<file path="config.mk">
export PLATFORM = asap7
export DESIGN_NAME = process_sequencer_flat
export DESIGN_NICKNAME = d
export VERILOG_FILES = /design/src/rtl/process_sequencer_if.sv /design/src/rtl/process_sequencer.sv /design/src/flat_wrapper.sv
export SDC_FILE = /design/constraint.sdc
export NUM_CORES = 1
export LEC_CHECK = 0
export BUFFER_PORTS_ARGS = -buffer_cell BUFx4_ASAP7_75t_R
export CAP_MARGIN = 10
export CORE_MARGIN = 0.75
export CORE_UTILIZATION = 45
export CORNER = TC
export CTS_CLUSTER_DIAMETER = 30
export DETAILED_ROUTE_END_ITERATION = 10
export PLACE_DENSITY = 0.7
export SLEW_MARGIN = 10
export SYNTH_ARGS = -nofsm -noshare
export SYNTH_HDL_FRONTEND = slang
export SYNTH_HIERARCHICAL = 1
export SYNTH_MINIMUM_KEEP_SIZE = 0
export SYNTH_SLANG_ARGS = --single-unit
export TNS_END_PERCENT = 1
</file>
<file path="constraint.sdc">
# times in ps, capacitances in fF
create_clock -name clk -period 215 [get_ports clk]
set_input_delay 43 -clock clk [delete_from_list [all_inputs] [get_ports clk]]
set_output_delay 43 -clock clk [all_outputs]
set_load 2 [all_outputs]
</file>
<file path="src/rtl/process_sequencer_if.sv">
// Handshake bundle for process_sequencer: request/operand inputs from two
// requesters plus grant, completion, process state and idle lamp outputs.
interface process_sequencer_if;
    logic       req0;
    logic [1:0] code0;
    logic       req1;
    logic [1:0] code1;
    logic       gnt0;
    logic       gnt1;
    logic       done;
    logic [1:0] state;
    logic       l;

    // Requester side: drives requests/operands, observes results.
    modport master (
        output req0, code0, req1, code1,
        input  gnt0, gnt1, done, state, l
    );

    // Sequencer side.
    modport slave (
        input  req0, code0, req1, code1,
        output gnt0, gnt1, done, state, l
    );
endinterface

</file>
<file path="src/rtl/process_sequencer.sv">
// process_sequencer: two-requester arbiter that runs one transaction at a
// time through GRANT -> APPLY (HOLD_CYCLES) -> DONE and updates a 2-bit
// process state from the winner's latched operand via process_module.
// Optional build macro PROC_SEQ_PRIO_EN: fixed priority (req0 wins ties)
// instead of round-robin; the last-served pointer is then removed.

// Next-state logic for the process state; holds r when not busy.
module process_module (
    input  logic [1:0] r,
    input  logic [1:0] b,
    input  logic       n,
    output logic [1:0] f
);
    logic f1, f0;

    assign f1 = r[1] | (r[0] & b[1] & b[0]);
    assign f0 = (r[0] & ~b[1]) | (r[1] & r[0]) | (~r[0] & b[1] & b[0]) | (~r[1] & b[1] & ~b[0]);
    assign f  = n ? {f1, f0} : r;
endmodule

module process_sequencer #(
    parameter int HOLD_CYCLES = 2
) (
    input  logic                 clk,
    input  logic                 rst_n,
    process_sequencer_if.slave   bus
);
    typedef enum logic [1:0] {
        IDLE  = 2'b00,
        GRANT = 2'b01,
        APPLY = 2'b10,
        DONE  = 2'b11
    } fsm_t;

    fsm_t       fsm_q, fsm_d;
    logic [1:0] state_q, state_d;
    logic [3:0] cnt_q, cnt_d;
    logic [1:0] code_q, code_d;
    logic       win_q, win_d;   // 0: requester 0, 1: requester 1
    logic       busy;
    logic       pick;
    logic [1:0] f;

    assign busy = (fsm_q != IDLE);

    process_module u_pm (
        .r (state_q),
        .b (code_q),
        .n (busy),
        .f (f)
    );

`ifdef PROC_SEQ_PRIO_EN
    // Fixed priority: requester 1 only wins when requester 0 is quiet.
    always_comb begin
        pick = ~bus.req0;
    end
`else
    logic last_q, last_d;       // last served requester

    // Round-robin: on a tie serve the requester not served last.
    always_comb begin
        pick = ~bus.req0;
        if (bus.req0 && bus.req1) pick = ~last_q;
    end

    // Pointer moves to the winner when its transaction completes.
    always_comb begin
        last_d = last_q;
        if (fsm_q == DONE) last_d = win_q;
    end

    // Pointer register; reset to "last served 1" so req0 wins the first tie.
    always_ff @(posedge clk or negedge rst_n) begin
        if (!rst_n) last_q <= 1'b1;
        else        last_q <= last_d;
    end
`endif

    // Transaction sequencing and process-state update.
    always_comb begin
        fsm_d   = fsm_q;
        state_d = state_q;
        cnt_d   = cnt_q;
        code_d  = code_q;
        win_d   = win_q;
        case (fsm_q)
            IDLE: begin
                if (bus.req0 || bus.req1) begin
                    fsm_d  = GRANT;
                    win_d  = pick;
                    code_d = pick ? bus.code1 : bus.code0;
                end
            end
            GRANT: begin
                fsm_d = APPLY;
                cnt_d = 4'(HOLD_CYCLES - 1);
            end
            APPLY: begin
                if (cnt_q == 4'd0) begin
                    state_d = f;
                    fsm_d   = DONE;
                end else begin
                    cnt_d = cnt_q - 4'd1;
                end
            end
            DONE: begin
                fsm_d = IDLE;
            end
            default: fsm_d = IDLE;
        endcase
    end

    // Sequencer registers; reset aborts any transaction with no state update.
    always_ff @(posedge clk or negedge rst_n) begin
        if (!rst_n) begin
            fsm_q   <= IDLE;
            state_q <= 2'b00;
            cnt_q   <= 4'd0;
            code_q  <= 2'b00;
            win_q   <= 1'b0;
        end else begin
            fsm_q   <= fsm_d;
            state_q <= state_d;
            cnt_q   <= cnt_d;
            code_q  <= code_d;
            win_q   <= win_d;
        end
    end

    assign bus.gnt0  = (fsm_q == GRANT) && !win_q;
    assign bus.gnt1  = (fsm_q == GRANT) &&  win_q;
    assign bus.done  = (fsm_q == DONE);
    assign bus.state = state_q;
    assign bus.l     = ~busy;
endmodule
</file>
<file path="src/flat_wrapper.sv">
// flat-port wrapper written by rule: the top's interface ports become plain ports
module process_sequencer_flat 
#(
    parameter int HOLD_CYCLES = 2
)
  (clk, rst_n, bus_req0, bus_code0, bus_req1, bus_code1, bus_gnt0, bus_gnt1, bus_done, bus_state, bus_l);
  process_sequencer_if bus_i ();
  input  logic clk;
  input  logic rst_n;
  input wire logic [$bits(bus_i.req0)-1:0] bus_req0;
  input wire logic [$bits(bus_i.code0)-1:0] bus_code0;
  input wire logic [$bits(bus_i.req1)-1:0] bus_req1;
  input wire logic [$bits(bus_i.code1)-1:0] bus_code1;
  output wire logic [$bits(bus_i.gnt0)-1:0] bus_gnt0;
  output wire logic [$bits(bus_i.gnt1)-1:0] bus_gnt1;
  output wire logic [$bits(bus_i.done)-1:0] bus_done;
  output wire logic [$bits(bus_i.state)-1:0] bus_state;
  output wire logic [$bits(bus_i.l)-1:0] bus_l;
  assign bus_i.req0 = bus_req0;
  assign bus_i.code0 = bus_code0;
  assign bus_i.req1 = bus_req1;
  assign bus_i.code1 = bus_code1;
  assign bus_gnt0 = bus_i.gnt0;
  assign bus_gnt1 = bus_i.gnt1;
  assign bus_done = bus_i.done;
  assign bus_state = bus_i.state;
  assign bus_l = bus_i.l;
  process_sequencer #(.HOLD_CYCLES(HOLD_CYCLES)) u_core (.clk(clk), .rst_n(rst_n), .bus(bus_i));
endmodule
</file>
### After elaboration in Yosys (flattened, before gate mapping)

Cells that the tools add are included.

* $add $sub $neg: 1
* eq/ne operators: 6
* multiplexer cells: 7
* bitwise operators: 19
* reductions and logical operators: 13

Operators by type and width (number)
* $and 1x1->1: 8
* $pmux 2 s4: 1
* $pmux 4 s2: 1
* $not 1->1: 7
* $mux 2: 3
* $reduce_and 2->1: 3
* $eq 2x2->1 const B: 2
* $logic_not 4->1: 1
* $mux 4: 1
* $ne 2x1->1 const B: 2
* $or 1x1->1: 4
* $reduce_bool 2->1: 2
* $sub 4x1->4 const B: 1
* $logic_and 1x1->1: 3
* $reduce_and 3->1: 1
* $eq 2x1->1 const B: 1
* $logic_not 2->1: 1
* $ne 2x2->1 const B: 1
* $logic_not 1->1: 1
* $logic_or 1x1->1: 1
* $mux 1: 1

* register bits after elaboration: 12
* output and inout port bits: 6

### Logic depth before layout (Yosys ltp)

Gate-level depths: netlist of run 1.

* word-level depth: 5
* gate-level depth with buffers: 7

### Modules after synthesis

Netlist of run 1, hierarchy kept.

Modules (own cells, without submodules)
* process_sequencer: times used 1, cells an instance 75, area each 10.352 µm², sequential area each 4.549 µm²
* process_module: times used 1, cells an instance 6, area each 0.583 µm², sequential area each 0.000 µm²

### Least setup slack after synthesis of run 1

Ideal clock, no wire load.

* kind: register to register
* from: register u_core.fsm_q[0]
* to: register u_core.state_q[1], in the netlist u_core/bus.state[1]
* library setup time: 18.8 ps
* arrival: 233.2 ps
* data required time: 196.2 ps
* path slack: -37.1 ps
* stages on the path, launching flop included: 7
* buffers on the path: 0
* period minus slack after synthesis: 252.1 ps
* cell sequence: DFFASRHQNx1 -> AND2x2 -> INVx1 -> AND4x1 -> OR2x4 -> AND5x1 -> AO21x2

* longest elaborated chain between the ends: 2
* elaborated cells on any way between the ends: 3
* classes of those cells: 1 x eq/ne; 2 x reduce/logical

Ends and longest elaborated chain
* start: declaration: line process_sequencer.sv:35 `fsm_t fsm_q, fsm_d;`
* start signal: assignment: line process_sequencer.sv:123 `fsm_q <= fsm_d;`
* $reduce_bool 2->1: line process_sequencer.sv:44 `assign busy = (fsm_q != IDLE);`
* named net u_core.busy: line process_sequencer.sv:40 `logic busy;`
* $reduce_and 3->1 (no line)
* end signal: assignment: line process_sequencer.sv:124 `state_q <= state_d;`
* end: declaration: line process_sequencer.sv:36 `logic [1:0] state_q, state_d;`

The timed path passes the listed nets, and every way through them passes these cells.
A chain may end at the register's enable or synchronous reset.

### Worst setup path after layout of run 1

* from: register u_core.fsm_q[0]
* to: output bus_gnt0

* longest elaborated chain between the ends: 2

Ends and longest elaborated chain
* $eq 2x1->1: line process_sequencer.sv:131 `assign bus.gnt0 = (fsm_q == GRANT) && !win_q;`
* $logic_and 1x1->1: line process_sequencer.sv:131
* end: declaration: line flat_wrapper.sv:14 `output wire logic [$bits(bus_i.gnt0)-1:0] bus_gnt0;`

No other way between the ends.

==> run_results.csv, run 1 <==
group,metric,value,unit
outcome,status,"finished, violations left",
outcome,violations,"negative setup slack",
timing,fin_crit_sh,109,%
cts,clock_latency,41,ps
drt,avgRoutedWirePerCell,1.28,um
synthesis,yosys.cell_count.top_type,"INVx1",
synthesis,syn-cell-area,10.9,um2
worst_setup_path,cp_cell_sequence,"BUFx6f > INVx5 > AND3x1 > BUFx4f",
worst_setup_path,end_kind,"output pin",
worst_setup_path,r2r_slack,-15,ps
placement,place_area,14.3,um2
drt,drtPass1Iterations,2,
synthesis,syn_area_per_cell,0.135,um2
cells_and_area,regArea,4.55,um2
synthesis,yosys_most_used_dff,"DFFASRHQNx1",
synthesis,yosys_warnings,34,
cells_and_area,post-route-util,63.6,%
cells_and_area,multiInputGateArea,5.63,um2
timing,hold_ws,15.4,ps
timing,finalSetupViolCount,6,
cts,htree_levels,1,
cts,clock_sinks,12,
cts,clk_pin_slew,22,ps
timing,slew_headroom,77.5,%
die,die-area,41.3,um2
timing,finClkSkew,2.36,ps
power_and_ir_drop,comb_power_share,64.3,%
timing,rsz0062_at_grt,"yes",
synthesis,synthCells,81,
die,io_pins,14,
power_and_ir_drop,switching_share,39.1,%
grt,grt_max_degree,14,
cts,cts_tree,"done",
worst_setup_path,critical_path_depth,4,
worst_setup_path,critPathMaxStageDelay,70,ps
drt,vias_per_cell,5.62,
synthesis,ys_seq_elements,12,
placement,place.gp.congestion,0.474,
timing,fin_crit,234,ps
cells_and_area,areaGrowthSynthToFinish,38.8,%
power_and_ir_drop,power,429,uW
timing,worst_pin_slew,72.1,ps
worst_setup_path,crit_fanout,3,
synthesis,yosys.area.top_type,"DFFASRHQNx1",
die,dieHeight,6.43,um
worst_setup_path,crit_family,"flip-flops",
worst_setup_path,crit_type,"register to output pin",
timing,final_hold_viol_count,0,
grt,grt_pass1_wl,344,um
cells_and_area,fillCellCount,135,
synthesis,yosysSeqAreaShare,41.6,%
min_path,hold_path.class,"input port to asynchronous set/reset pin",
die,dieWidth,6.43,um
drt,antenna_left,0,
cells_and_area,diodes,0,
worst_setup_path,worstSetupStartpointType,"register",
cells_and_area,finalInstanceArea,15.2,um2
timing,setup_tns,-101,ps
worst_setup_path,crit_required,172,ps
cells_and_area,nNetsFinal,125,
die,core_area,23.9,um2
worst_setup_path,worstPathArrival,191,ps
power_and_ir_drop,seqPwrFrac,27.4,%
drt,routed_wirelength,193,um
placement,hpwl,146,um
power_and_ir_drop,ir_drop,12600,uV
grt,grt.overflow.total,0,
worst_setup_path,path_buf_inv,3,
power_and_ir_drop,power.switching,167,uW
drt,drc,0,
drt,initialDrtViolationCount,19,
cts,cts.path.max_buffers,2,
cells_and_area,drive_gt1_share,42.6,%
flow_run,drv_cap,0,
cts,cts_made_buffers,3,
timing,fmax,4270,MHz
timing,finalWorstSetupSlack,-19.4,ps
drt,vias,849,
worst_setup_path,rr_startpoint,"u_core/fsm_q[0]",
timing,slew_viol_final,0,
die,start_util,45.8,%
grt,grtUsageTotal,6.47,%
placement,numPortBuffers,13,
power_and_ir_drop,internal-power,261,uW
cts,clockRootBuffer,"BUFx2",
synthesis,synth.distinct_cells,30,
worst_setup_path,crit_slowest_cell,"DFFASRHQNx1",
worst_setup_path,r2r_cells,7,
synthesis,ys_top_cells_by_area,"DFFASRHQNx1, INVx1, NAND2x1",
power_and_ir_drop,p_leak,11.2,nW
power_and_ir_drop,p_per_area,28300,nW/um2
die,fp-row-count,18,
synthesis,synth.top_cell.area_share,41.6,%
power_and_ir_drop,p_clk_share,8.3,%
synthesis,synth_common_cells,"INVx1, DFFASRHQNx1, NAND2x1, AND3x1",
grt,grt_pass1_vias,833,
synthesis,synth-async-reset-ratio,100,%
worst_setup_path,crit_start,"u_core/fsm_q[0]",
-- flip-flops by register name, indices dropped and copies added, names as in the netlist --
name,flops
u_core/bus.state,2
u_core/cnt_q,4
u_core/code_q,2
u_core/fsm_q,2
u_core/last_q,1
u_core/win_q,1
-- cell type report --
class | instances | share of cell area (%)
multi-input cells | 49 | 37.1
clock buffers | 3 | 1.44
flip-flops and latches | 12 | 30.0
repair buffers | 24 | 16.2
well taps | 36 | 6.92
tie cells | 12 | 3.46
inverters | 15 | 4.90
-- final timing paths --
check                                      end
min reg2reg                      u_core/last_q
max                                   bus_gnt0
max reg2reg                u_core/bus.state[0]
max in group asynchronous        u_core/last_q
min                            u_core/cnt_q[0]
min in group clk              u_core/code_q[0]
-- power groups by stage --
stage	sequential (mW)	combinational, mW	clock, mW
final	0.118	0.276	0.0356
after global routing	0.120	0.290	0.0378
after global placement	0.118	0.246	0
after detailed placement	0.118	0.248	0
after floorplan	0.120	0.182	0
after CTS	0.118	0.276	0.0354
-- worst reg2reg max path, stage delays in order, from the launching register on --
cell	delay, ps
DFFASRHQNx1	68
AND2x4	26
INVx2	7
AND4x1	20
NAND2x1	13
OA21x2	22
AND5x1	40
AO21x2	18
-- cell families (layout without fill, tap and decap cells) --
family | count (synthesis) | count (layout) | share of synthesized area, %
and+or+nand+nor | 28 | 28 | 26.3
DFF | 12 | 12 | 41.6
buffers and inverters | 19 | 42 | 9.73
other | 1 | 12 | 0.400
AOI/OAI and AO/OA | 19 | 19 | 19.3
adders and majority gates | 1 | 1 | 1.20
xor gates and xnor gates | 1 | 1 | 1.47
-- per-layer routing --
metal,vias up,global-route usage [%],wire length [um]
M7,-,0,0
M6,0,0,0
M5,0,2.43,8
M4,12,2.14,14
M3,42,12.6,95
M2,464,14.5,74
M1,331,-,-
-- metrics by stage --
stage	setup WS [ps]	std cells
2_1_floorplan	-18.5	92
3_5_place_dp	-8.47	144
5_1_grt	-26.4	151
6_report	-19.4	151
4_1_cts	-19.1	150
3_3_place_gp	-3.60	144
-- cells in the final DEF (no fill, tap or decap), drive strengths merged, types with 4 or more instances in the layout --
| cell type | synthesis | routed |
|---|---|---|
| BUF | 4 | 27 |
| NAND2 | 7 | 7 |
| TIEHI | 1 | 12 |
| INV | 15 | 15 |
| DFFASRHQN | 12 | 12 |
| OA21 | 4 | 4 |
| AO21 | 5 | 5 |
| AND3 | 7 | 7 |
| OA211 | 4 | 4 |
-- what timing repair did --
item	CTS	global route
hold endpoints to repair	0	4
setup endpoints to repair	6	7
hold buffers	0	1
gates resized for setup	13	0
setup buffers	3	0
(Power assumes the default switching activity.)
==> inputs of run 2 (changes only) <==
--- a/config.mk
+++ b/config.mk
@@ -8,11 +8,11 @@
 export BUFFER_PORTS_ARGS = -buffer_cell BUFx4_ASAP7_75t_R
 export CAP_MARGIN = 10
 export CORE_MARGIN = 0.75
-export CORE_UTILIZATION = 45
+export CORE_UTILIZATION = 49
 export CORNER = TC
 export CTS_CLUSTER_DIAMETER = 30
 export DETAILED_ROUTE_END_ITERATION = 10
-export PLACE_DENSITY = 0.7
+export PLACE_DENSITY = 0.75
 export SLEW_MARGIN = 10
 export SYNTH_ARGS = -nofsm -noshare
 export SYNTH_HDL_FRONTEND = slang
==> run 2 against run 1 <==
The flow still finishes with violations (negative setup slack). Maximum frequency shrank 3.7%. Largest power group unchanged. Final area grew 1.5%. Register-to-register slack lost 13 ps.
==> run_results.csv, run 2 (synthesis gave the netlist of run 1 again) <==
group,metric,value,unit
outcome,status,"finished, violations left",
outcome,violations,"negative setup slack",
worst_setup_path,crit_required,241,ps
drt,drtPass1Iterations,2,
worst_setup_path,crit_type,"register to register",
timing,fin_crit_sh,113,%
drt,vias,866,
timing,fin_crit,243,ps
cts,htree_levels,1,
cells_and_area,final_cells,149,
cells_and_area,final_cell_mix,"BUFx4, DFFASRHQNx1, TIEHIx1, INVx1, NAND2x1",
cells_and_area,drive_gt1_share,43.5,%
timing,finClkSkew,2.67,ps
cells_and_area,areaGrowthSynthToFinish,40.9,%
cells_and_area,regArea,4.55,um2
die,fp-row-count,17,
die,dieHeight,6.22,um
cells_and_area,diodes,0,
timing,finalSetupViolCount,8,
power_and_ir_drop,p_per_area,29400,nW/um2
timing,slew_viol_final,0,
grt,grt_max_degree,14,
worst_setup_path,worstPathArrival,269,ps
timing,rsz0062_at_grt,"yes",
drt,routed_wirelength,201,um
cts,cts_made_buffers,3,
placement,numPortBuffers,13,
power_and_ir_drop,p_leak,11.8,nW
grt,grtUsageTotal,7.56,%
die,io_pins,14,
grt,grt.overflow.total,0,
cells_and_area,largest-register,"u_core/cnt_q",
die,die-area,38.7,um2
cells_and_area,largest_register_ffs,4,
timing,final_hold_viol_count,0,
grt,grt_pass1_vias,799,
timing,worst_pin_slew,61.0,ps
placement,place_ws,-6.61,ps
timing,finalWorstSetupSlack,-28.4,ps
cts,clockRootBuffer,"BUFx2",
cts,clock_latency,42,ps
drt,avgRoutedWirePerCell,1.35,um
placement,dpl.cell_count,141,
placement,hpwl,145,um
die,core_area,21.6,um2
placement,place.gp.congestion,0.486,
drt,vias_per_cell,5.81,
cells_and_area,nNetsFinal,124,
cts,clk_pin_slew,24,ps
worst_setup_path,crit_fanout,2,
timing,slew_headroom,80.9,%
cts,cts.path.max_buffers,2,
cts,cts_tree,"done",
min_path,hold_path.class,"input port to asynchronous set/reset pin",
power_and_ir_drop,ir_drop,10900,uV
drt,drc,0,
worst_setup_path,worstSetupStartpointType,"register",
die,dieWidth,6.22,um
timing,fmax,4110,MHz
die,start_util,50.7,%
worst_setup_path,end_kind,"register",
cts,clock_sinks,12,
cells_and_area,fillCellCount,117,
drt,antenna_left,0,
flow_run,drv_cap,0,
power_and_ir_drop,power,452,uW
grt,grt_pass1_wl,333,um
cells_and_area,multiInputGateArea,5.69,um2
drt,initialDrtViolationCount,4,
run 2: changes by cell type in the layout (fill, tap and decap cells not counted):
cell	change
INVx2	+2
BUFx8	+1
INVx5	-1
BUFx12f	+1
AND3x4	+1
BUFx4f	-3
INVx1	-1
BUFx3	-2
NOR2x2	-1
BUFx6f	+1
BUFx4	+2
NOR2x1	+1
AND3x1	-1
run 2: through the flow:
step                cell area, um2  util (%)  hold slack [ps]  setup TNS [ps]
finish                        15.4      71.5             12.6            -155
global route                  15.4      71.5             12.7            -209
CTS                           15.2      70.6             14.3            -152
detailed placement            14.2      65.7             48.0           -12.8
global placement              14.2      65.7             48.2           -3.76
floorplan                     11.7         -             16.3           -35.7
run 2: cell type report:
class                      count  share of cell area, %
clock buffer                   4                   2.55
inverter                      15                   4.64
tie                           12                   3.41
timing repair buffer          23                   16.6
tap                           34                   6.43
multi-input combinational     49                   36.9
sequential                    12                   29.5
run 2: final timing paths:
check,from,to,slack (ps),cells past startpoint
min in group clk,bus_code1[0],u_core/code_q[0],39,4
min,rst_n,u_core/cnt_q[0],13,2
min reg2reg,u_core/code_q[0],u_core/code_q[0],57,1
max in group asynchronous,rst_n,u_core/last_q,171,2
max reg2reg,u_core/fsm_q[0],u_core/bus.state[1],-28,7
max,u_core/fsm_q[0],u_core/bus.state[1],-28,7
run 2: critical path: stages (launching register included):
cell and delay (ps):
DFFASRHQNx1 67, BUFx3 25, AND2x4 18, INVx2 8, AND4x1 36, OR2x6 26
AND5x2 30, AO21x2 17
run 2: repair_timing:
action                                 in CTS  in global routing
hold buffers                                1                  0
pin swaps                                   1                  0
resized for setup                           9                  4
setup endpoints to repair                   7                 11
endpoints found under the hold margin      11                  0
gates cloned                                0                  0
setup buffers                               3                  0
run 2: metal layers:
layer  vias to the layer above  wire (um)  GRT usage [%]
M1                         330          -              -
M2                         480         73           16.3
M3                          45        104           15.0
M4                          11         18           3.16
M5                           0          4           2.55
M6                           0          0              0
M7                           -          0              0
run 2: power breakdown:
part / switching [mW] / internal [mW]
Sequential: 0.0226 / 0.0957
Clock: 0.0233 / 0.0298
Combinational: 0.125 / 0.156
==> inputs of run 3 (changes only) <==
--- a/config.mk
+++ b/config.mk
@@ -12,7 +12,7 @@
 export CORNER = TC
 export CTS_CLUSTER_DIAMETER = 30
 export DETAILED_ROUTE_END_ITERATION = 10
-export PLACE_DENSITY = 0.75
+export PLACE_DENSITY = 0.77
 export SLEW_MARGIN = 10
 export SYNTH_ARGS = -nofsm -noshare
 export SYNTH_HDL_FRONTEND = slang
==> run 3 against run 2 <==
The flow still finishes with violations (negative setup slack). Clock skew is 0.17 ps lower. Largest cell class unchanged. Non-clock buffer count decreased by 2. Power fell by 9.2%. Critical path type unchanged. Via count fell by 7.4%. Core utilization fell by 3.2 points.
==> run_results.csv, run 3 (synthesis gave the netlist of run 1 again) <==
group,metric,value,unit
grt,grtUsageTotal,7.38,%
cells_and_area,areaGrowthSynthToFinish,34.7,%
cells_and_area,largest-register,"u_core/cnt_q",
cts,clockRootBuffer,"BUFx2",
worst_setup_path,cp_cell_sequence,"BUFx3 > AND2x4 > INVx2 > AND4x1 > OR2x6 > AND5x2 > AO21x2",
die,io_pins,14,
cells_and_area,final_cells,146,
placement,place.gp.congestion,0.525,
worst_setup_path,worstPathArrival,267,ps
power_and_ir_drop,power.switching,162,uW
min_path,hold_path.class,"input port to asynchronous set/reset pin",
grt,grt_pass1_wl,337,um
worst_setup_path,crit_fanout,2,
placement,dpl.cell_count,140,
power_and_ir_drop,switching_share,39.4,%
timing,setup_tns,-141,ps
outcome,status,"finished, violations left",
drt,initialDrtViolationCount,2,
timing,finClkSkew,2.50,ps
outcome,violations,"negative setup slack",
die,start_util,50.7,%
timing,slew_headroom,77.7,%
flow_run,drv_cap,0,
timing,worst_pin_slew,71.4,ps
grt,grt_max_degree,14,
drt,drc,0,
timing,rsz0062_at_grt,"yes",
die,fp-row-count,17,
placement,numPortBuffers,13,
timing,hold_ws,15.2,ps
power_and_ir_drop,comb_power_share,62.6,%
timing,finalWorstSetupSlack,-27.2,ps
worst_setup_path,crit_slowest_cell,"DFFASRHQNx1",
cells_and_area,layout_commonest_cell,"BUFx4",
power_and_ir_drop,p_clk_share,8.7,%
drt,vias,802,
timing,fin_crit_sh,113,%
cells_and_area,largest_register_ffs,4,
cells_and_area,drive_gt1_share,41.1,%
timing,finalSetupViolCount,6,
cells_and_area,post-route-util,68.3,%
die,dieHeight,6.22,um
power_and_ir_drop,p_per_area,27900,nW/um2
worst_setup_path,rr_startpoint,"u_core/fsm_q[0]",
timing,final_hold_viol_count,0,
power_and_ir_drop,power,411,uW
worst_setup_path,crit_required,239,ps
cts,clk_pin_slew,22,ps
cts,clock_latency,41,ps
power_and_ir_drop,internal-power,249,uW
cells_and_area,diodes,0,
cts,cts_made_buffers,3,
power_and_ir_drop,p_leak,10.7,nW
cts,htree_levels,1,
timing,fin_crit,242,ps
die,core_area,21.6,um2
timing,fmax,4130,MHz
cells_and_area,final_cell_mix,"BUFx4, DFFASRHQNx1, TIEHIx1, INVx1, NAND2x1",
cells_and_area,nNetsFinal,122,
cts,cts_tree,"done",
cts,clock_sinks,12,
timing,slew_viol_final,0,
drt,vias_per_cell,5.49,
cts,cts.path.max_buffers,2,
drt,antenna_left,0,
die,die-area,38.7,um2
drt,drtPass1Iterations,4,
worst_setup_path,end_kind,"register",
worst_setup_path,path_buf_inv,2,
cells_and_area,fillCellCount,127,
worst_setup_path,crit_type,"register to register",
worst_setup_path,crit_start,"u_core/fsm_q[0]",
grt,grt_pass1_vias,847,
worst_setup_path,crit_family,"simple AND/OR/NAND/NOR gates",
drt,avgRoutedWirePerCell,1.29,um
power_and_ir_drop,seqPwrFrac,28.7,%
drt,routed_wirelength,189,um
die,dieWidth,6.22,um
grt,grt.overflow.total,0,
power_and_ir_drop,ir_drop,11800,uV
worst_setup_path,worstSetupStartpointType,"register",
placement,hpwl,148,um
worst_setup_path,critPathMaxStageDelay,67,ps
[run 3: cell count changes in the layout (fill, tap and decap cells not counted), sizes merged]
cell / change
BUF: -3
[run 3: worst reg2reg max path, stage by stage, from the launching register on]
cell and delay (ps):
DFFASRHQNx1 67, BUFx3 25, AND2x4 19, INVx2 7
AND4x1 35, OR2x6 25, AND5x2 30, AO21x2 17
[run 3: through the flow]
step | setup WS (ps) | area [um2]
2_1_floorplan | -18.5 | 11.7
3_3_place_gp | -2.89 | 14.1
3_5_place_dp | -6.16 | 14.1
4_1_cts | -27.5 | 14.6
5_1_grt | -31.4 | 14.7
6_report | -27.2 | 14.7
[run 3: power by group through the flow]
stage / clock network (mW) / logic [mW] / registers (mW)
after floorplan: 0 / 0.182 / 0.120
after global placement: 0 / 0.238 / 0.119
after detailed placement: 0 / 0.240 / 0.119
after CTS: 0.0356 / 0.256 / 0.118
after global routing: 0.0381 / 0.270 / 0.121
final: 0.0356 / 0.257 / 0.118
[run 3: worst paths after layout]
check / endpoint / slack (ps) / cells after the start
max: u_core/bus.state[1] / -27 / 7
min: u_core/cnt_q[2] / 15 / 2
max reg2reg: u_core/bus.state[1] / -27 / 7
min reg2reg: u_core/code_q[1] / 57 / 1
max in group asynchronous: u_core/last_q / 170 / 2
min in group clk: u_core/code_q[1] / 41 / 4
[run 3: cell type report]
type	instances	area [um2]	area share [%]
multi-input combinational	49	5.57	37.8
sequential	12	4.55	30.9
clock buffer	3	0.219	1.49
tap	34	0.991	6.73
tie	12	0.525	3.56
inverter	15	0.744	5.05
timing repair buffer	21	2.13	14.5
[run 3: routing by layer]
layer	global-route usage (%)	routed length (um)	up-vias
M3	14.1	96	46
M1	-	-	325
M4	2.57	17	11
M7	0	0	-
M6	0	0	0
M5	3.39	7	0
M2	16.3	68	420
[run 3: repair_timing]
action,CTS,global route
setup buffers,2,0
hold endpoints to repair,0,8
gates cloned,0,0
setup endpoints to repair,6,9
pin swaps,3,1
gates resized for setup,5,3
hold buffers,0,1
